**config.mk**
```make
export PLATFORM = asap7
export DESIGN_NAME = aes_pipe_sched
export DESIGN_NICKNAME = d
export VERILOG_FILES = /design/src/rtl/aes_sched_pkg.sv /design/src/rtl/aes_sched_fifo.sv /design/src/rtl/aes_pipe_sched.sv
export SDC_FILE = /design/constraint.sdc
export NUM_CORES = 2
export LEC_CHECK = 0
export ABC_AREA = 1
export BUFFER_PORTS_ARGS = -buffer_cell BUFx2_ASAP7_75t_R
export CAP_MARGIN = 20
export CORE_MARGIN = 1.2
export CORE_UTILIZATION = 40
export CORNER = TC
export CTS_CLUSTER_DIAMETER = 10
export DETAILED_ROUTE_END_ITERATION = 7
export SLEW_MARGIN = 20
export SYNTH_ARGS = -nofsm -noshare
export SYNTH_HDL_FRONTEND = slang
export SYNTH_SLANG_ARGS = --single-unit
```
**constraint.sdc**
```tcl
# times in ps, capacitances in fF
create_clock -name clk -period 650 [get_ports clk]
set_input_delay 130 -clock clk [delete_from_list [all_inputs] [get_ports clk]]
set_output_delay 130 -clock clk [all_outputs]
set_load 5 [all_outputs]
```
**src/rtl/aes_sched_pkg.sv**
```systemverilog
// Shared types for the AES pipeline scheduler: FSM states, FIFO entry and core latency.
// Used with and without AES_SCHED_KEY_RELOAD_EN.
package aes_sched_pkg;

  localparam int unsigned NR_AES      = 10;
  localparam int unsigned SCHED_ID_W  = 2;
  localparam int unsigned SCHED_TAG_W = 4;

  typedef enum logic [1:0] {
    RUN   = 2'd0,
    DRAIN = 2'd1,
    LOAD  = 2'd2
  } sched_state_e;

  typedef struct packed {
    logic [127:0]            data;
    logic [SCHED_ID_W-1:0]  id;
    logic [SCHED_TAG_W-1:0] tag;
  } rsp_entry_t;

endpackage

```
**src/rtl/aes_sched_fifo.sv**
```systemverilog
// Synchronous response FIFO of rsp_entry_t with occupancy count; push+pop when full is legal.
module aes_sched_fifo
  import aes_sched_pkg::*;
#(
  parameter int unsigned DEPTH = 16,
  localparam int unsigned PTR_W = $clog2(DEPTH),
  localparam int unsigned CNT_W = $clog2(DEPTH + 1)
) (
  input  logic             clk,
  input  logic             rst,
  input  logic             push_i,
  input  rsp_entry_t       wdata_i,
  input  logic             pop_i,
  output rsp_entry_t       rdata_o,
  output logic             empty_o,
  output logic [CNT_W-1:0] count_o
);

  rsp_entry_t       mem_q [DEPTH];
  logic [PTR_W-1:0] wr_ptr_q, rd_ptr_q;
  logic [CNT_W-1:0] count_q;
  logic             full, do_push, do_pop;

  assign full    = (count_q == CNT_W'(DEPTH));
  assign do_pop  = pop_i && (count_q != '0);
  assign do_push = push_i && (!full || do_pop);

  always_ff @(posedge clk or posedge rst) begin
    if (rst) begin
      wr_ptr_q <= '0;
      rd_ptr_q <= '0;
      count_q  <= '0;
    end else begin
      // Upstream credits make a push into a full FIFO without a pop unreachable.
      assert (!(push_i && full && !do_pop));
      if (do_push) wr_ptr_q <= wr_ptr_q + PTR_W'(1);
      if (do_pop)  rd_ptr_q <= rd_ptr_q + PTR_W'(1);
      count_q <= count_q + CNT_W'(do_push) - CNT_W'(do_pop);
    end
  end

  always_ff @(posedge clk) begin
    if (do_push) mem_q[wr_ptr_q] <= wdata_i;
  end

  assign rdata_o = mem_q[rd_ptr_q];
  assign empty_o = (count_q == '0);
  assign count_o = count_q;

endmodule

```
**src/rtl/aes_pipe_sched.sv**
```systemverilog
// Round-robin scheduler feeding a non-stallable AES-128 pipeline, with credit-guarded response FIFO.
// Optional key reload FSM enabled by defining AES_SCHED_KEY_RELOAD_EN.
module aes_pipe_sched
  import aes_sched_pkg::*;
#(
  parameter int unsigned  NUM_REQ     = 4,
  parameter int unsigned  TAG_W       = SCHED_TAG_W,
  parameter int unsigned  LAT         = NR_AES,
  parameter int unsigned  FIFO_DEPTH  = 16,
  parameter logic [127:0] KEY_DEFAULT = 128'h0
) (
  input  logic                       clk,
  input  logic                       rst,
  input  logic [NUM_REQ-1:0]         req_valid_i,
  output logic [NUM_REQ-1:0]         req_ready_o,
  input  logic [NUM_REQ*128-1:0]     req_data_i,
  input  logic [NUM_REQ*TAG_W-1:0]   req_tag_i,
  output logic [127:0]               core_state_o,
  output logic [127:0]               core_key_o,
  input  logic [127:0]               core_out_i,
  output logic                       rsp_valid_o,
  input  logic                       rsp_ready_i,
  output logic [127:0]               rsp_data_o,
  output logic [$clog2(NUM_REQ)-1:0] rsp_id_o,
  output logic [TAG_W-1:0]           rsp_tag_o
`ifdef AES_SCHED_KEY_RELOAD_EN
  ,
  input  logic                       key_upd_valid_i,
  input  logic [127:0]               key_upd_data_i,
  output logic                       key_upd_ready_o
`endif
);

  localparam int unsigned ID_W  = $clog2(NUM_REQ);
  localparam int unsigned CNT_W = $clog2(FIFO_DEPTH + 1);

  logic [ID_W-1:0]  rr_q, rr_d, win;
  logic             any_valid, run_ok, credit_ok, accept;
  logic [LAT-1:0]   pv_q;
  logic [ID_W-1:0]  pid_q  [LAT];
  logic [TAG_W-1:0] ptag_q [LAT];
  logic [CNT_W-1:0] fifo_count;
  logic             fifo_empty;
  rsp_entry_t       push_entry, head_entry;

  // First valid requester at or after the round-robin pointer, wrapping.
  always_comb begin
    win       = '0;
    any_valid = 1'b0;
    for (int unsigned i = 0; i < NUM_REQ; i++) begin
      if (!any_valid && req_valid_i[ID_W'((32'(rr_q) + i) % NUM_REQ)]) begin
        any_valid = 1'b1;
        win       = ID_W'((32'(rr_q) + i) % NUM_REQ);
      end
    end
  end

  // Every accepted block eventually lands in the FIFO, so reserve room up front.
  assign credit_ok    = (32'(fifo_count) + 32'($countones(pv_q))) < FIFO_DEPTH;
  assign accept       = any_valid && run_ok && credit_ok;
  assign req_ready_o  = accept ? (NUM_REQ'(1) << win) : '0;
  assign core_state_o = accept ? req_data_i[32'(win)*128 +: 128] : '0;

  always_comb begin
    rr_d = rr_q;
    if (accept) rr_d = (32'(win) == NUM_REQ - 1) ? '0 : win + ID_W'(1);
  end

  // Sideband pipe mirroring the core stages.
  always_ff @(posedge clk or posedge rst) begin
    if (rst) begin
      rr_q <= '0;
      pv_q <= '0;
      for (int unsigned i = 0; i < LAT; i++) begin
        pid_q[i]  <= '0;
        ptag_q[i] <= '0;
      end
    end else begin
      rr_q      <= rr_d;
      pv_q      <= {pv_q[LAT-2:0], accept};
      pid_q[0]  <= win;
      ptag_q[0] <= req_tag_i[32'(win)*TAG_W +: TAG_W];
      for (int unsigned i = 1; i < LAT; i++) begin
        pid_q[i]  <= pid_q[i-1];
        ptag_q[i] <= ptag_q[i-1];
      end
    end
  end

  always_comb begin
    push_entry      = '0;
    push_entry.data = core_out_i;
    push_entry.id   = SCHED_ID_W'(pid_q[LAT-1]);
    push_entry.tag  = SCHED_TAG_W'(ptag_q[LAT-1]);
  end

  aes_sched_fifo #(
    .DEPTH (FIFO_DEPTH)
  ) u_fifo (
    .clk     (clk),
    .rst     (rst),
    .push_i  (pv_q[LAT-1]),
    .wdata_i (push_entry),
    .pop_i   (rsp_ready_i),
    .rdata_o (head_entry),
    .empty_o (fifo_empty),
    .count_o (fifo_count)
  );

  assign rsp_valid_o = !fifo_empty;
  assign rsp_data_o  = head_entry.data;
  assign rsp_id_o    = ID_W'(head_entry.id);
  assign rsp_tag_o   = TAG_W'(head_entry.tag);

`ifdef AES_SCHED_KEY_RELOAD_EN
  sched_state_e state_q, state_d;
  logic [127:0] key_q, key_d;

  always_ff @(posedge clk or posedge rst) begin
    if (rst) begin
      state_q <= RUN;
      key_q   <= KEY_DEFAULT;
    end else begin
      state_q <= state_d;
      key_q   <= key_d;
    end
  end

  // Key swap waits for the pipe to empty; buffered results already carry the old key.
  always_comb begin
    state_d         = state_q;
    key_d           = key_q;
    key_upd_ready_o = 1'b0;
    unique case (state_q)
      RUN:     if (key_upd_valid_i) state_d = DRAIN;
      DRAIN:   if (pv_q == '0) state_d = LOAD;
      LOAD: begin
        key_d           = key_upd_data_i;
        key_upd_ready_o = 1'b1;
        state_d         = RUN;
      end
      default: state_d = RUN;
    endcase
  end

  assign run_ok     = (state_q == RUN) && !key_upd_valid_i;
  assign core_key_o = key_q;
`else
  assign run_ok     = 1'b1;
  assign core_key_o = KEY_DEFAULT;
`endif

endmodule
```
# Word-level counts from Yosys, hierarchy flattened

Memory sizes are Yosys's and may differ from the RTL's.
Cells that the tools add are included.

Bits in registers: 85
Memory bits (writable): 2144
Word-level logic and storage cells: 89
Memories kept: 1

Memory list:

| name         | words | width | read ports | clocked after memory_dff | write ports | line                 | text |
|---|---|---|---|---|---|---|---|
| u_fifo.mem_q | 16    | 134   | 1          | 0                        | 1           | aes_sched_fifo.sv:19 | `rsp_entry_t mem_q [DEPTH];` |

Add/sub/neg operators: 18
Order comparisons: 5
Equal/unequal tests: 2
Shift operators: 3
Multiplexer cells: 21
Reduce and logical (&&, ||, !) cells: 14

Operator list:

| kind                                                                 | number |
|---|---|
| 512-bit by 10-bit indexed part select with 128-bit output            | 1 |
| 128-bit 2-to-1 mux                                                   | 1 |
| 16-bit by 5-bit indexed part select with 4-bit output                | 1 |
| 2-bit by 3-bit < comparator with 1-bit output, second input constant | 4 |
| 1-bit by 1-bit adder with 2-bit output                               | 5 |
| 1-bit 2-to-1 mux                                                     | 10 |
| 2-bit 2-to-1 mux                                                     | 5 |
| 4-bit by 1-bit adder with 4-bit output, second input constant        | 2 |
| 1-bit binary-select mux with 2-bit select                            | 4 |
| 2-bit by 2-bit adder with 3-bit output                               | 2 |
| 5-bit by 5-bit adder with 6-bit output                               | 1 |
| 1-bit logical AND                                                    | 6 |
| 6-bit by 5-bit < comparator with 1-bit output, second input constant | 1 |
| 4-bit by 2-bit adder with 5-bit output                               | 1 |
| 5-bit by 1-bit adder with 5-bit output                               | 1 |
| 5-bit == test, second input constant                                 | 1 |
| 1-bit zero test                                                      | 5 |
| 5-bit zero test                                                      | 1 |
| 5-bit nonzero test                                                   | 1 |
| 5-bit by 1-bit subtractor with 5-bit output                          | 1 |
| 2-bit by 1-bit adder with 2-bit output, second input constant        | 2 |
| 2-bit adder, second input constant                                   | 2 |
| 3-bit by 3-bit adder with 4-bit output                               | 1 |
| 4-bit 2-to-1 mux                                                     | 1 |
| other kinds (3)                                                      | 3 |

# Depth between registers and ports, before layout

Depth in word-level cells: 14
Gate-level depth with buffers: 15
Depth with buffers taken out: 12

# Cells and area by module

A second synthesis with hierarchy kept.

Cells, all modules: 12647
Area, all modules: 1610.886 um2

By module, submodules not included:

| module         | times used | cells each | area each (um2) | seq. area each (um2) |
|---|---|---|---|---|
| aes_sched_fifo | 1          | 10678      | 1424.772        | 630.118 |
| aes_pipe_sched | 1          | 1969       | 186.114         | 27.294 |

# Least setup slack after synthesis

OpenSTA, ideal clock, no wires.

Path kind: reg-to-output
Start point: register pv_q[1]
End point: output port core_state_o[100]
Arrival time: 480.1 ps
Data required time: 520.0 ps
Path slack: 39.9 ps
Cell stages (with the launch flop): 13
Path buffers: 2
Cell sequence: DFFASRHQNx1 > INVx1 > FAx1 > FAx1 > XOR2x2 > OAI21x1 > NAND2x1 > AOI211x1 > OAI21x1 > NAND2x1 > BUFx2 > BUFx2 > AOI21x1

Cells in the longest elaborated chain, start to end: 8

RTL lines:

| what                                                         | line                 | text |
|---|---|---|
| start, declared                                              | aes_pipe_sched.sv:39 | `logic [LAT-1:0] pv_q;` |
| start signal, assigned                                       | aes_pipe_sched.sv:80 | `pv_q <= {pv_q[LAT-2:0], accept};` |
| 1-bit by 1-bit adder with 2-bit output (not written as such) | aes_pipe_sched.sv:59 | `assign credit_ok = (32'(fifo_count) + 32'($countones(pv_q))) < FIFO_DEPTH;` |
| 2-bit by 2-bit adder with 3-bit output (not written as such) | aes_pipe_sched.sv:59 |  |
| 3-bit by 3-bit adder with 4-bit output (not written as such) | aes_pipe_sched.sv:59 |  |
| 4-bit by 2-bit adder with 5-bit output (not written as such) | aes_pipe_sched.sv:59 |  |
| 5-bit by 5-bit adder with 6-bit output                       | aes_pipe_sched.sv:59 |  |
| 6-bit by 5-bit < comparator with 1-bit output                | aes_pipe_sched.sv:59 |  |
| 1-bit logical AND                                            | aes_pipe_sched.sv:60 | `assign accept = any_valid && run_ok && credit_ok;` |
| 128-bit 2-to-1 mux                                           | aes_pipe_sched.sv:62 | `assign core_state_o = accept ? req_data_i[32'(win)*128 +: 128] : '0;` |
| end, declared                                                | aes_pipe_sched.sv:18 | `output logic [127:0] core_state_o,` |

No other way between the ends.

# Worst setup path after layout

Start point: register pv_q[1]
End point: output port core_state_o[94]

The elaborated chain is that of the path after synthesis.

==> results by group <==
Routing
  • # DRC: 0
  • M2 Wirelength: approximately 18000 µm
  • WL per Instance: ~3.4 µm
  • Vias/cell: between 8 and 9
  • DRT antenna net count: 0
  • DR iter-0 viols: ~1800
  • Total vias in the final route: 115000
  • Routed wl M4: roughly 4500 µm
  • M3 Wirelength: ~22000 µm
  • Final Routed Wirelength: ~47000 µm
  • First-pass iteration count of the detailed router: 4

Worst setup path
  • Critical path arrival: approximately 610 ps
  • Reg2reg setup slack: ~140 ps
  • Setup crit end kind: output port
  • Reg2reg start: u_fifo.count_o[2]
  • Critical Path Fanout Max: 8
  • WP data required: about 520 ps
  • Crit path kind: flop to output port
  • CP startpoint kind: flop
  • Worst flop-to-flop path endpoint: u_fifo.mem_q[6][108]
  • Reg2Reg Depth: 9

Place
  • IO Port Bufs: approximately 930
  • Dpl ws: 13.5 ps
  • Gpl congestion: 0.657
  • Detail Placement HPWL: around 30000 µm
  • DP Area: ~1600 µm²

Power
  • PwrDens: between 15000 and 20000 nW/µm²
  • Final Power: 0.0291 W
  • Worst vdd ir: between 6 and 7 mV
  • Leak: around 1500 nW

Cells and area
  • Antenna Cells: 0
  • Synthesis-to-finish area growth: 9.11%
  • # nets final: approximately 14000
  • Share of layout cells above drive strength 1: between 20% and 30%
  • Fill count: slightly above 20000
  • Final cell area excluding filler cells: approximately 1800 µm²

Floorplanning
  • Die Span X: 66.1 µm
  • Row cnt: around 240
  • Core ar.: approximately 4000 µm²
  • Die Y: about 66 µm
  • Initial Utilization: between 40 and 50%
  • Boundary Pins: about 1100
  • Total Die Area: 4370 µm²

STA
  • Max Clock Skew: between 10 and 15 ps
  • Final max-slew violation count: 0
  • Unrepaired setup endpoints after global routing: yes
  • Relative slew slack: 27.1%
  • Setup violations, final: about 130
  • Endpoints failing hold: 0
  • Setup ws final: -92.7 ps
  • Final period utilization: 114%
  • Hold_ws: 34.3 ps
  • Fin crit period: 743 ps
  • Least-Margin Pin Slew: 233 ps
  • Fmax: about 1.3 GHz

Clock network
  • Total CTS buffers: 140
  • Clock Path Buffers: 4
  • Clock Pin Slew Worst Setup and Hold Paths: 16 ps
  • CTS root buf: BUFx16f
  • Worst-skew pair later-pin latency: 121 ps
  • CTS tree: built
  • Hold Buf Count CTS: 0
  • CTS Sinks: between 2000 and 2500
  • # H-tree levels: 4

Synthesis
  • Yosys warns: 1
  • Synth Area per Inst: ~0.13 µm²
  • Cell Area, Synth: around 1600 µm²
  • Post-Synthesis Cells: 12800
  • Distinct cells, synth: 40
  • Sequential share of the synthesized area: approximately 41%
  • Synth Register Bits: around 2200

Global route
  • Largest net degree at the start of global routing: 101
  • First-pass GRT wire length: between 60000 and 70000 µm
  • Vias in the first global route: slightly below 100k
  • Grt ovf: 0
  • Total GRT Usage: about an eighth

Flow run
  • Max Cap Violations: 0

Run status
  • Failing checks: negative setup slack
  • Run status: complete, but fails checks

Hold path
  • Worst hold path type: input pin to asynchronous set/reset pin
[flip-flops by register name, summed over array words and instances, names as in the netlist]
| register | cells |
|---|---|
| u_fifo.rd_ptr_q | 4 |
| ptag_q | 40 |
| rr_q | 2 |
| u_fifo.wr_ptr_q | 4 |
| u_fifo.mem_q | 2144 |
| u_fifo.count_o | 5 |
| pid_q | 20 |
| pv_q | 10 |
[critical path, cell delays in order (launching register included)]
cell and delay (ps):
DFFASRHQNx1 59, INVx2 13, FAx1 63, BUFx3 26
FAx1 46, BUFx3 27, XOR2x2 37, AOI22x1 15
INVx1 15, AOI211x1 14, OAI21x1 25, NAND2x2 21
BUFx6f 34, BUFx12f 24, BUFx12f 21, AOI21x1 15
BUFx3 27
[worst max path at each step]
stage                 start                 to  depth (start not counted)
floorplan           pv_q[1]  core_state_o[100]                         12
global placement    pv_q[1]   core_state_o[51]                         14
detailed placement  pv_q[1]  core_state_o[107]                         14
CTS                 pv_q[0]   core_state_o[42]                         15
global route        pv_q[1]  core_state_o[114]                         16
finish              pv_q[1]   core_state_o[94]                         16
[Yosys cell counts]
cell         count  area, µm²
BUFx2         1160       84.6
BUFx5            2      0.233
OA22x2           8       1.17
AO22x1           2      0.262
XNOR2x2          1      0.160
BUFx4f          43       5.02
FAx1             4      0.816
BUFx6f          26       3.79
XOR2x2          17       2.73
OAI22x1         25       3.65
NOR2x1         297       26.0
DFFHQNx1      2144        625
TIELOx1          1     0.0437
AOI211x1         1      0.175
NAND3x1          8       1.28
AO32x1          29       3.38
OR4x1           10       1.02
AO31x2           1      0.233
AOI21x1        535       62.4
OR2x2            1     0.0875
NAND2x2          2      0.292
INVx2            3      0.175
INVx1          607       26.6
INVx3            1     0.0729
OAI21x1       1275        149
DFFASRHQNx1     85       32.2
AND3x1         127       11.1
AO21x1        2307        202
AND4x1           1      0.102
BUFx12f         38       9.97
AND2x2         146       12.8
BUFx3          176       15.4
OR3x1           86       7.52
NAND2x1       2307        202
OA211x2          1      0.117
OA21x2        1270        130
AOI22x1          1      0.146
NOR2x2           6      0.875
TIEHIx1          1     0.0437
BUFx4            1      0.102
[metrics by stage]
step | util [%] | std cells | TNS, ps
after floorplan | - | 13000 | 0
after global placement | 40.8 | 13500 | 0
after detailed placement | 40.8 | 13500 | 0
after CTS | 43.4 | 13900 | -14153
after global routing | 43.8 | 14000 | -16296
final | 43.8 | 14000 | -10687
[placed cells by master, fill, tap and decap left out, types with 30 or more instances in the layout]
| cell type | instances |
|---|---|
| BUFx3 | 333 |
| OAI21x1 | 1275 |
| BUFx12f | 55 |
| BUFx10 | 54 |
| BUFx2 | 817 |
| INVx1 | 601 |
| BUFx4f | 30 |
| AND3x1 | 127 |
| AND2x2 | 146 |
| DFFASRHQNx1 | 85 |
| AO21x1 | 2306 |
| TIEHIx1 | 85 |
| BUFx16f | 57 |
| OR3x1 | 86 |
| BUFx24 | 145 |
| TIELOx1 | 128 |
| DFFHQNx1 | 2144 |
| AOI21x1 | 535 |
| OA21x2 | 1270 |
| NOR2x1 | 294 |
| BUFx6f | 157 |
| NAND2x1 | 2306 |
[cell type report]
cell class	count	area, µm²	area share [%]
tie	213	9.32	0.527
timing repair buffer	1476	156	8.83
clock buffer	205	71.2	4.02
multi-input combinational	8468	819	46.3
tap	707	20.6	1.17
sequential	2229	657	37.2
clock inverter	47	8.62	0.487
inverter	611	27.1	1.53
timing repair inverter	1	0.0875	0.00494
[cell families after synthesis]
family / Yosys count / share of synthesized area (%)
DFF: 2229 / 40.5
and+or+nand+nor: 2991 / 16.2
buffers and inverters: 2057 / 9.00
AOI/OAI and AO/OA: 5455 / 34.0
xor gates and xnor gates: 18 / 0.178
adders and majority gates: 4 / 0.0503
other: 2 / 0.00539
[where the power goes]
part           switching, W  total, W  internal, W
Sequential          0.00151   0.00956      0.00805
Combinational       0.00813    0.0155      0.00735
Clock               0.00161   0.00410      0.00249
Total                0.0112    0.0291       0.0179
[per-layer routing]
layer | global-route usage, % | part of all wire [%] | vias to the layer above
M6 | 0 | 0 | 10
M3 | 24.3 | 47 | 6031
M4 | 3.91 | 9.6 | 895
M1 | - | - | 42700
M7 | 0.246 | 0.23 | -
M5 | 4.36 | 5.8 | 12
M2 | 27.2 | 37 | 65000
[repair_timing]
item / 4_1_cts / 5_1_grt
setup endpoints to repair: 259 / 221
pin swaps: 22 / 25
resized for setup: 260 / 160
endpoints found under the hold margin: 0 / 0
setup buffers: 29 / 51
gates cloned: 61 / 36
Power figures use the tool's default switching activity.
